### src/rtl/imm_gen_pipe.sv
// imm_gen_pipe: RV32I/RV64I immediate decoder feeding a 2-entry valid/ready output buffer,
// with a saturating count of accepted illegal opcodes.
module imm_gen_pipe #(
    parameter int XLEN  = 32,
    parameter int TAG_W = 32,
    parameter int CNT_W = 8
) (
    input  logic             clk,
    input  logic             reset,
    input  logic             flush,
    input  logic             in_valid,
    output logic             in_ready,
    input  logic [31:0]      in_instr,
    input  logic [TAG_W-1:0] in_tag,
    output logic             out_valid,
    input  logic             out_ready,
    output logic [XLEN-1:0]  out_imm,
    output logic [2:0]       out_fmt,
    output logic             out_illegal,
    output logic [TAG_W-1:0] out_tag,
    input  logic             clr_cnt,
    output logic [CNT_W-1:0] illegal_cnt
);
    localparam logic [2:0] F_NONE = 3'd0;
    localparam logic [2:0] F_I    = 3'd1;
    localparam logic [2:0] F_S    = 3'd2;
    localparam logic [2:0] F_B    = 3'd3;
    localparam logic [2:0] F_U    = 3'd4;
    localparam logic [2:0] F_J    = 3'd5;
    localparam logic [2:0] F_ILL  = 3'd7;
    localparam bit IS64 = (XLEN == 64);

    typedef struct packed {
        logic [XLEN-1:0]  imm;
        logic [2:0]       fmt;
        logic [TAG_W-1:0] tag;
    } ent_t;

    logic [2:0]       in_fmt;
    logic [XLEN-1:0]  in_imm;
    ent_t             in_ent, h_q, h_d, t_q, t_d;
    logic [1:0]       occ_q, occ_d;
    logic [CNT_W-1:0] cnt_q, cnt_d;
    logic             push, pop, load_new;

    always_comb begin
        in_fmt = F_ILL;
        case (in_instr[6:0])
            7'b0000011, 7'b0010011, 7'b1100111, 7'b1110011: in_fmt = F_I;
            7'b0011011: in_fmt = IS64 ? F_I : F_ILL;
            7'b0100011: in_fmt = F_S;
            7'b1100011: in_fmt = F_B;
            7'b0110111, 7'b0010111: in_fmt = F_U;
            7'b1101111: in_fmt = F_J;
            7'b0110011: in_fmt = F_NONE;
            7'b0111011: in_fmt = IS64 ? F_NONE : F_ILL;
            default: in_fmt = F_ILL;
        endcase
    end

    // Size casts of signed slices perform the sign extension to XLEN.
    always_comb begin
        in_imm = '0;
        case (in_fmt)
            F_I: in_imm = XLEN'($signed(in_instr[31:20]));
            F_S: in_imm = XLEN'($signed({in_instr[31:25], in_instr[11:7]}));
            F_B: in_imm = XLEN'($signed({in_instr[31], in_instr[7], in_instr[30:25], in_instr[11:8], 1'b0}));
            F_U: in_imm = XLEN'($signed({in_instr[31:12], 12'b0}));
            F_J: in_imm = XLEN'($signed({in_instr[31], in_instr[19:12], in_instr[20], in_instr[30:21], 1'b0}));
            default: in_imm = '0;
        endcase
    end

    assign in_ent    = '{imm: in_imm, fmt: in_fmt, tag: in_tag};
    assign in_ready  = reset && !flush && (occ_q != 2'd2);
    assign out_valid = (occ_q != 2'd0);
    assign push      = in_valid && in_ready;
    assign pop       = out_valid && out_ready && !flush;

    // A push lands in the head slot when the head is empty or being vacated this cycle.
    always_comb begin
        load_new = push && ((occ_q == 2'd0) || ((occ_q == 2'd1) && pop));
        occ_d    = flush ? 2'd0 : occ_q + {1'b0, push} - {1'b0, pop};
        h_d      = load_new ? in_ent : (pop && (occ_q == 2'd2)) ? t_q : h_q;
        t_d      = (push && !load_new) ? in_ent : t_q;
        cnt_d    = clr_cnt ? '0 :
                   (push && (in_fmt == F_ILL) && (cnt_q != '1)) ? cnt_q + 1'b1 : cnt_q;
    end

    always_ff @(posedge clk or negedge reset) begin
        if (!reset) begin
            occ_q <= 2'd0;
            h_q   <= '0;
            t_q   <= '0;
            cnt_q <= '0;
        end else begin
            occ_q <= occ_d;
            h_q   <= h_d;
            t_q   <= t_d;
            cnt_q <= cnt_d;
        end
    end

    assign out_imm     = h_q.imm;
    assign out_fmt     = h_q.fmt;
    assign out_tag     = h_q.tag;
    assign out_illegal = (h_q.fmt == F_ILL);
    assign illegal_cnt = cnt_q;
endmodule

### config.mk
export PLATFORM = asap7
export DESIGN_NAME = imm_gen_pipe
export DESIGN_NICKNAME = d
export VERILOG_FILES = /design/src/rtl/imm_gen_pipe.sv
export SDC_FILE = /design/constraint.sdc
export NUM_CORES = 1
export LEC_CHECK = 0
export ABC_AREA = 1
export BUFFER_PORTS_ARGS = -buffer_cell BUFx4_ASAP7_75t_R
export CORE_MARGIN = 1
export CORE_UTILIZATION = 35
export CORNER = WC
export DETAILED_ROUTE_END_ITERATION = 7
export PLACE_DENSITY = 0.63
export SLEW_MARGIN = 20
export SYNTH_ARGS = -nofsm -noshare
export SYNTH_HDL_FRONTEND = slang
export SYNTH_SLANG_ARGS = --single-unit
export TNS_END_PERCENT = 30
### constraint.sdc
# times in ps, capacitances in fF
create_clock -name clk -period 485 [get_ports clk]
set_input_delay 48.5 -clock clk [delete_from_list [all_inputs] [get_ports clk]]
set_output_delay 48.5 -clock clk [all_outputs]
set_load 2 [all_outputs]
==> run_results.csv, run 1 <==
group,metric,value,unit
worst_hold_path,min_path_type,"in2reg",
clock_network,cts_buffers,17,
setup_path,critPathMaxStageDelay,97,ps
grt,grt_max_degree,70,
logic_synthesis,synth_comb_area_leader,"compound AO/OA/AOI/OAI gates",
logic_synthesis,async_flop_share,1.00,
setup_path,startpoint_type,"flip-flop",
power,p_total,995,µW
grt,grt_overflow,0,
setup_path,rr_startpoint,"occ_q[1]",
timing,period_share,0.976,
timing,maxSlewViolCount,0,
setup_path,crit_top_cell,"AND3x1",
setup_path,arrival,560,ps
floorplan,start_util,0.353,
layout,final_util,0.458,
logic_synthesis,synth_area_leaders,"DFFASRHQNx1 49%, AO21x1 7.5%, INVx1 6.8%, NAND2x1 4.7%, AOI22x1 4.5%",
timing,rsz0062_at_grt,"false",
route,routed_wl,2570,µm
grt,grtUsageTotal,0.0805,
clock_network,h-tree-depth,4,
layout,final_area,146,µm²
layout,drive_gt1_frac,0.268,
timing,skew,8.49,ps
grt,grt_pass1_wl,4030,µm
route,via_per_inst,6.49,
clock_network,clk_pin_slew,24,ps
setup_path,crit_path_cell_trace,"INVx2, NAND2x2, AND3x1, AND3x1, BUFx8, NOR2x1, AOI21x1",
route,routedLengthm2,1000,µm
logic_synthesis,yosysTopAreaCell,"DFFASRHQNx1",
setup_path,slowest_stage,"DFFASRHQNx1",
floorplan,num_rows,66,
floorplan,die_w,19.9,µm
setup_path,cp.required,572,ps
logic_synthesis,synth_compound_area_frac,0.243,
route,avgRoutedWirePerCell,1.97,µm
route,wl_m4,214,µm
setup_path,worstSetupEndpointType,"flip-flop",
setup_path,cp_num_buf_inv,2,
timing,relSlewSlack,0.217,
clock_network,cts_tree,"built",
timing,setup_viol,0,
run_status,status,"finished clean",
placement,place.gp.congestion,0.534,
placement,dpl.hpwl,1770,µm
setup_path,reg2reg_to,"t_q[44]",
placement,place_ws,-2.83,ps
power,total_leakage_power,1530,nW
logic_synthesis,synthAdderAreaFrac,0,
logic_synthesis,netlist.area_leader.share,0.486,
setup_path,critPathLaunch,"occ_q[1]",
grt,grt_pass1_vias,7926,
placement,io_buffers,147,
logic_synthesis,ys_ff_latch,144,
logic_synthesis,synth.distinct_cells,29,
layout,finalNonFillerCells,1307,
floorplan,dieArea,397,µm²
floorplan,core-area,319,µm²
route,dr_total_vias,8481,
floorplan,fp.dieH,19.9,µm
timing,min_period,473,ps
layout,antenna_cells,0,
power,ir_drop,2.22,mV
placement,dp_cells,1210,
setup_path,cp_max_fo,51,
placement,placed_area,135,µm²
timing,fmax,2.11,GHz
timing,finalWorstSetupSlack,11.5,ps
logic_synthesis,yosys.area_share.simple,0.153,
clock_network,ctsRootBufferMaster,"BUFx4",
route,first_pass_iters,4,
floorplan,ioPinCount,148,
clock_network,cts_sinks,144,
clock_network,insertion_delay,127,ps
layout,nNetsFinal,1232,
setup_path,reg2reg_slack,12,ps
clock_network,cts_buffer_depth,2,
setup_path,critPathTopFamily,"simple AND/OR/NAND/NOR gates",
setup_path,path_class,"reg2reg",
logic_synthesis,synth_ff_type,"DFFASRHQNx1",
route,drtIter0Drc,156,
logic_synthesis,syn_area_per_cell,0.138,µm²
route,drc,0,
flow_run,cap_viol_max_count,0,
logic_synthesis,yosysSeqAreaShare,0.486,
logic_synthesis,yosys.area_share.xor_xnor,0.00713,
timing,hold_viol,0,
power,powerDensity,6820,mW/mm²
setup_path,path_depth,7,
logic_synthesis,synth_cells,813,
setup_path,crit_end,"t_q[44]",
route,route.m3.wl,1250,µm
route,ant_nets,0,
timing,worstMarginPinSlew,251,ps
layout,syn2layout_area_growth,29.6,%
logic_synthesis,syn_area,112,µm²
logic_synthesis,yosysWarnings,1,
setup_path,r2r_cells,7,
[routing by layer]
layer | up-vias | GRT usage | share of wire
M5 | 0 | 0.0240 | 0.041
M3 | 483 | 0.161 | 0.49
M1 | 3189 | - | -
M4 | 124 | 0.0224 | 0.083
M6 | 0 | 0 | 0
M7 | - | 0 | 0
M2 | 4685 | 0.187 | 0.39
[final cells by class]
| cell class | instances | area, µm² |
|---|---|---|
| repair buffers | 237 | 22.5 |
| tie cells | 144 | 6.30 |
| multi-input cells | 440 | 45.2 |
| fillers | 1594 | 173 |
| well taps | 132 | 3.85 |
| inverters | 178 | 7.87 |
| flip-flops and latches | 144 | 54.6 |
| clock buffers | 19 | 3.72 |
| clock inverters | 13 | 1.68 |
[synthesized netlist by cell type, types with 8 or more instances]
cell / count
AND3x1: 43
AO21x1: 96
AO32x1: 32
AOI21x1: 23
AOI22x1: 35
BUFx2: 37
DFFASRHQNx1: 144
INVx1: 174
NAND2x1: 61
NAND3x1: 8
NOR2x1: 52
OA21x2: 23
OAI21x1: 42
[metrics by stage]
stage / setup TNS, ps / hold WS [ps]
finish: 0 / 7.56
global route: 0 / 0.421
CTS: 0 / 0.198
detailed placement: -12.6 / 51.8
global placement: 0 / 52.0
floorplan: 0 / 20.3
[worst min-delay path by stage]
stage	start	to	slack (ps)	cells after the start
5_1_grt	in_instr[30]	t_q[45]	0.4	4
4_1_cts	in_instr[30]	t_q[45]	0.2	4
2_1_floorplan	reset	illegal_cnt[0]	20	0
3_3_place_gp	reset	out_tag[16]	52	1
6_report	in_instr[30]	t_q[45]	8	4
3_5_place_dp	reset	out_tag[16]	52	1
[cell families (layout without fill, tap and decap cells)]
kind of cell	Yosys count	after routing
AOI/OAI and AO/OA	252	252
other	1	144
buffers and inverters	228	447
DFF	144	144
and+or+nand+nor	183	183
xor gates and xnor gates	5	5
[report_power, final]
group	leakage [nW]	switching [mW]	internal (mW)	total [mW]
sequential	314	0.0318	0.368	0.400
clock	97.3	0.121	0.137	0.258
combinational	1120	0.179	0.157	0.337
total	1530	0.331	0.662	0.995
[cell usage in the layout (no fill, tap or decap), types with 6 or more instances in the layout]
cell	n
INVx1	172
BUFx4	147
DFFASRHQNx1	144
TIEHIx1	144
AO21x1	96
BUFx2	77
NAND2x1	61
NOR2x1	52
AND3x1	43
OAI21x1	42
AOI22x1	35
AO32x1	32
AOI21x1	23
OA21x2	23
BUFx10	16
NAND3x1	8
AND2x2	7
INVx2	6
[registers in the layout (all words and copies together) (netlist names)]
name and flops:
t_q 67, out_imm 32, out_tag 32, illegal_cnt 8, out_fmt 3, occ_q 2
[worst min-delay path, stage by stage]
cell and delay [ps]:
BUFx2 23, BUFx4 40, NAND2x1 26, AOI21x1 17
[what timing repair did]
action | CTS | global route
resized for setup | 1 | 1
endpoints found under the hold margin | 134 | 10
setup buffers | 0 | 0
endpoints found under the setup margin | 16 | 20
cloned | 0 | 0
pin swaps | 0 | 0
hold buffers | 60 | 3
(Power assumes the default switching activity.)
==> run 2, diff against run 1 <==
--- a/config.mk
+++ b/config.mk
@@ -5,7 +5,6 @@
 export SDC_FILE = /design/constraint.sdc
 export NUM_CORES = 1
 export LEC_CHECK = 0
-export ABC_AREA = 1
 export BUFFER_PORTS_ARGS = -buffer_cell BUFx4_ASAP7_75t_R
 export CORE_MARGIN = 1
 export CORE_UTILIZATION = 35
==> run_results.csv, run 2 <==
group,metric,value,unit
run_status,status,"finished clean",
floorplan,dieArea,374,µm²
logic_synthesis,yosysWarnings,1,
route,avgRoutedWirePerCell,2.04,µm
logic_synthesis,yosysTopAreaCell,"DFFASRHQNx1",
placement,placed_area,128,µm²
grt,grt_pass1_wl,3960,µm
setup_path,arrival,581,ps
layout,drive_gt1_frac,0.360,
clock_network,cts_tree,"built",
worst_hold_path,min_path_type,"in2async",
power,p_clk_frac,0.366,
logic_synthesis,syn_area_per_cell,0.148,µm²
grt,grt_util_m3,0.158,
floorplan,core-area,294,µm²
power,seq_power_share,0.386,
timing,hold_viol,0,
setup_path,startpoint_type,"flip-flop",
clock_network,cts_sinks,144,
floorplan,start_util,0.358,
clock_network,cts_buffers,17,
grt,grt_pass1_vias,7737,
timing,hold_ws,0.960,ps
layout,mostFrequentLayoutCells,"147 x BUFx4, 144 x DFFASRHQNx1, 144 x TIEHIx1, 130 x INVx1, 109 x BUFx2",
clock_network,cts-resized-gates,0,
route,drc,0,
clock_network,cts_setup_buffers,0,
power,p_sw_frac,0.310,
grt,grt_busiest_layer,"M2",
logic_synthesis,yosysSeqAreaShare,0.518,
timing,finalSetupTns,0,ps
timing,maxSlewViolCount,0,
logic_synthesis,synth.distinct_cells,39,
logic_synthesis,yosysMostFrequentCell,"DFFASRHQNx1",
logic_synthesis,synth_ff_type,"DFFASRHQNx1",
route,routed_wl,2530,µm
layout,nNetsFinal,1169,
grt,grt_use_m4,0.0278,
timing,finalWorstSetupSlack,24.0,ps
layout,largest_register,"t_q",
timing,worstMarginPinSlew,222,ps
setup_path,critPathTopFamily,"flip-flops",
route,ant_nets,0,
logic_synthesis,synth_cells,713,
flow_run,cap_viol_max_count,0,
placement,place_ws,25.9,ps
route,via_per_inst,6.77,
layout,antenna_cells,0,
clock_network,cts_hold_buf,94,
layout,nFillCells,1520,
floorplan,die_w,19.3,µm
power,p_comb_frac,0.248,
setup_path,slowest_stage,"DFFASRHQNx1",
timing,skew,7.91,ps
setup_path,worstSetupEndpointType,"flip-flop",
power,p_sw,227,µW
timing,setup_viol,0,
clock_network,cts_buffer_depth,2,
floorplan,num_rows,63,
route,dr_total_vias,8386,
timing,fmax,2.17,GHz
layout,largest_reg_flops,67,
grt,grtUsageTotal,0.0831,
timing,rsz0062_at_grt,"false",
setup_path,critPathMaxStageDelay,145,ps
placement,place.gp.congestion,0.543,
power,total_leakage_power,1540,nW
logic_synthesis,syn_area,105,µm²
layout,syn2layout_area_growth,35.2,%
floorplan,ioPinCount,148,
logic_synthesis,async_flop_share,1.00,
clock_network,ctsRootBufferMaster,"BUFx4",
clock_network,h-tree-depth,4,
route,first_pass_iters,6,
logic_synthesis,synth_area_leaders,"DFFASRHQNx1 52%, AO21x1 6.5%, AO221x1 5.7%, INVx1 5.4%, AND2x2 4.4%",
placement,io_buffers,147,
grt,grt_overflow,0,
setup_path,crit_path_cell_trace,"NOR2x1, OR4x1, BUFx3, OA211x2, AO21x1",
logic_synthesis,ys_ff_latch,144,
layout,final_area,142,µm²
logic_synthesis,synthTopCellsByCount,"144 x DFFASRHQNx1, 130 x INVx1, 78 x AO21x1, 53 x AND2x2, 51 x AND3x1",
clock_network,clk_pin_slew,25,ps
power,powerDensity,5150,mW/mm²
grt,grt_max_degree,78,
setup_path,path_class,"reg2reg",
logic_synthesis,netlist.area_leader.share,0.518,
power,ir_drop,2.24,mV
route,drtIter0Drc,308,
grt,grt.m2_usage,0.202,
power,p_int,504,µW
timing,relSlewSlack,0.307,
setup_path,cp_num_buf_inv,1,
timing,min_period,461,ps
layout,final_common_cell,"BUFx4",
setup_path,cp_max_fo,29,
placement,dpl.hpwl,1670,µm
clock_network,insertion_delay,125,ps
setup_path,cp.required,605,ps
timing,period_share,0.951,
floorplan,fp.dieH,19.3,µm
## run 2: cell types whose count changed in the layout (fill, tap and decap cells not counted), sizes merged, moves of 17 or more
cell,delta
AND2,+46
AO21,-18
AO221,+41
AO32,-23
AOI21,-21
BUF,+33
INV,-47
NAND2,-17
NOR2,-47
OAI21,-42
## run 2: worst min-delay path: cells and delay by family
family	cells	cell delay, ps
buffers and inverters	3	127
## run 2: power by group through the flow
stage / registers [mW] / logic (mW) / clock network [mW]
after CTS: 0.283 / 0.180 / 0.271
after global placement: 0.287 / 0.169 / 0
final: 0.283 / 0.182 / 0.268
after floorplan: 0.285 / 0.105 / 0
after global routing: 0.285 / 0.192 / 0.280
after detailed placement: 0.288 / 0.170 / 0
## run 2: logic make-up (layout without fill, tap and decap cells)
family                    Yosys count  count (layout)  share of synthesized area
and+or+nand+nor                   188             188                      0.162
buffers and inverters             178             434                     0.0912
AOI/OAI and AO/OA                 201             201                      0.226
other                               1             144                   0.000415
xor gates and xnor gates            1               1                    0.00152
DFF                               144             144                      0.518
## run 2: path summary, 6_finish.rpt
| path | startpoint | end | slack, ps | cells after the start |
|---|---|---|---|---|
| setup / recovery | occ_q[0] | out_imm[11] | 24 | 5 |
| hold / removal | reset | illegal_cnt[3] | 1 | 3 |
| setup reg to reg | occ_q[0] | out_imm[11] | 24 | 5 |
| hold reg to reg | t_q[58] | t_q[58] | 82 | 1 |
| max in group asynchronous | reset | out_tag[26] | 228 | 6 |
| min in group clk | in_instr[7] | out_imm[0] | 5 | 3 |
## run 2: layer usage
| layer | vias to the layer above | wire length [µm] |
|---|---|---|
| M2 | 4684 | 986 |
| M7 | - | 0 |
| M4 | 86 | 285 |
| M3 | 560 | 1170 |
| M5 | 0 | 81 |
| M6 | 0 | 0 |
| M1 | 3056 | - |
## run 2: final cells by class
class	instances	area [µm²]	share of cell area
inverter	132	5.80	0.0407
clock buffer	19	3.75	0.0263
timing repair buffer	270	25.1	0.176
tie	144	6.30	0.0442
multi-input combinational	390	41.1	0.288
clock inverter	13	2.10	0.0147
sequential	144	54.6	0.383
tap	126	3.67	0.0258
## run 2: stage by stage
step	total power [mW]	instances	util
after CTS	0.735	1227	0.480
after global placement	0.456	1101	0.437
after detailed placement	0.457	1101	0.437
after global routing	0.757	1238	0.484
after floorplan	0.390	856	-
final	0.733	1238	0.484
==> run 3, diff against run 2 <==
--- a/config.mk
+++ b/config.mk
@@ -6,12 +6,13 @@
 export NUM_CORES = 1
 export LEC_CHECK = 0
 export BUFFER_PORTS_ARGS = -buffer_cell BUFx4_ASAP7_75t_R
+export CORE_ASPECT_RATIO = 2
 export CORE_MARGIN = 1
 export CORE_UTILIZATION = 35
 export CORNER = WC
 export DETAILED_ROUTE_END_ITERATION = 7
 export PLACE_DENSITY = 0.63
-export SLEW_MARGIN = 20
+export SLEW_MARGIN = 5
 export SYNTH_ARGS = -nofsm -noshare
 export SYNTH_HDL_FRONTEND = slang
 export SYNTH_SLANG_ARGS = --single-unit
==> run_results.csv, run 3 (synthesis gave the netlist of run 2 again) <==
group,metric,value,unit
placement,place.gp.congestion,0.539,
grt,grtUsageTotal,0.0852,
floorplan,dieArea,378,µm²
timing,setup_viol,0,
layout,drive_gt1_frac,0.330,
setup_path,rr_startpoint,"occ_q[0]",
setup_path,critPathMaxStageDelay,125,ps
route,first_pass_iters,4,
route,routed_wl,2630,µm
power,total_leakage_power,1540,nW
clock_network,insertion_delay,114,ps
setup_path,path_depth,4,
grt,grt_pass1_vias,7496,
route,drtIter0Drc,204,
clock_network,ctsRootBufferMaster,"BUFx8",
floorplan,fp.dieH,26.5,µm
timing,finalWorstSetupSlack,31.6,ps
worst_hold_path,min_path_type,"in2async",
flow_run,cap_viol_max_count,0,
route,dr_total_vias,8015,
placement,placed_area,131,µm²
layout,final_common_cell,"BUFx4",
run_status,violations,"negative hold slack",
floorplan,die_w,14.3,µm
setup_path,crit_path_cell_trace,"BUFx2, NAND2x1, AND3x1, BUFx4",
timing,worstMarginPinSlew,270,ps
grt,grt_max_degree,77,
layout,syn2layout_area_growth,34.4,%
setup_path,cp_max_fo,7,
layout,largest_reg_flops,67,
timing,relSlewSlack,0.157,
placement,dp_cells,1162,
floorplan,num_rows,90,
placement,io_buffers,147,
timing,rsz0062_at_grt,"false",
run_status,status,"complete, but fails checks",
timing,period_share,0.935,
floorplan,core-area,297,µm²
route,routedLengthm2,946,µm
layout,largest_register,"t_q",
route,avgRoutedWirePerCell,2.12,µm
power,ir_drop,2.59,mV
power,powerDensity,5730,mW/mm²
layout,final_util,0.477,
layout,mostFrequentLayoutCells,"146 x BUFx4, 144 x DFFASRHQNx1, 144 x TIEHIx1, 130 x INVx1, 78 x AO21x1",
placement,dpl.hpwl,1870,µm
layout,finalNonFillerCells,1243,
setup_path,startpoint_type,"flip-flop",
grt,grt_pass1_wl,4060,µm
layout,antenna_cells,0,
clock_network,cts_buffers,17,
clock_network,cts_sinks,144,
setup_path,reg2reg_to,"out_imm[29]",
timing,min_period,453,ps
power,p_total,810,µW
grt,grt_overflow,0,
setup_path,r2r_cells,6,
timing,skew,8.74,ps
timing,hold_ws,-0.927,ps
route,wl_m4,196,µm
setup_path,cp.required,437,ps
clock_network,cts_buffer_depth,2,
setup_path,worstSetupEndpointType,"output pin",
clock_network,h-tree-depth,4,
route,via_per_inst,6.45,
route,drc,0,
setup_path,arrival,405,ps
setup_path,critPathTopFamily,"flip-flops",
setup_path,slowest_stage,"DFFASRHQNx1",
timing,fmax,2.21,GHz
clock_network,cts_setup_buffers,0,
route,route.m3.wl,1410,µm
timing,hold_viol,3,
floorplan,start_util,0.355,
clock_network,clk_pin_slew,18,ps
setup_path,cp_num_buf_inv,2,
clock_network,cts_tree,"built",
setup_path,path_class,"reg2out",
timing,maxSlewViolCount,0,
setup_path,reg2reg_slack,44,ps
layout,nNetsFinal,1120,
layout,final_area,142,µm²
route,ant_nets,0,
placement,place_ws,54.4,ps
floorplan,ioPinCount,148,
timing,finalSetupTns,0,ps
run 3: cell count changes in the layout (fill, tap and decap cells not counted), sizes merged:
cell     delta
CKINVDC     -3
BUF        -43
INV         -3
run 3: power breakdown:
part | internal [mW] | switching [mW]
clock | 0.229 | 0.121
combinational | 0.0953 | 0.0794
sequential | 0.265 | 0.0198
run 3: layer usage:
metal	track usage	part of all wire	vias up
M1	-	-	2958
M2	0.178	0.36	4515
M3	0.186	0.53	471
M4	0.0240	0.074	69
M5	0.0262	0.030	2
M6	0	0.00076	0
M7	0	0	-
run 3: timing repair:
item / 4_1_cts / 5_1_grt
resized for setup: 0 / 0
endpoints found under the hold margin: 81 / 0
hold buffers: 48 / 0
run 3: cell type report:
class	instances	area, µm²
fill	1511	155
sequential	144	54.6
multi-input combinational	390	41.1
timing repair buffer	221	21.4
clock buffer	25	6.59
tie	144	6.30
inverter	132	5.80
tap	180	5.25
clock inverter	7	0.554
run 3: worst reg2reg max path, delay by kind of cell (launching register included):
family,cells,stage delay [ps]
compound gates,2,59
flops,1,125
buf+inv,2,126
simple gates,2,92
run 3: how the worst max path moves through the flow:
stage	endpoint	slack, ps	startpoint
2_1_floorplan	t_q[36]	59	occ_q[0]
3_3_place_gp	out_tag[12]	56	occ_q[0]
6_report	in_ready	32	occ_q[0]
4_1_cts	in_ready	26	occ_q[0]
5_1_grt	in_ready	17	occ_q[0]
3_5_place_dp	out_imm[29]	54	occ_q[0]
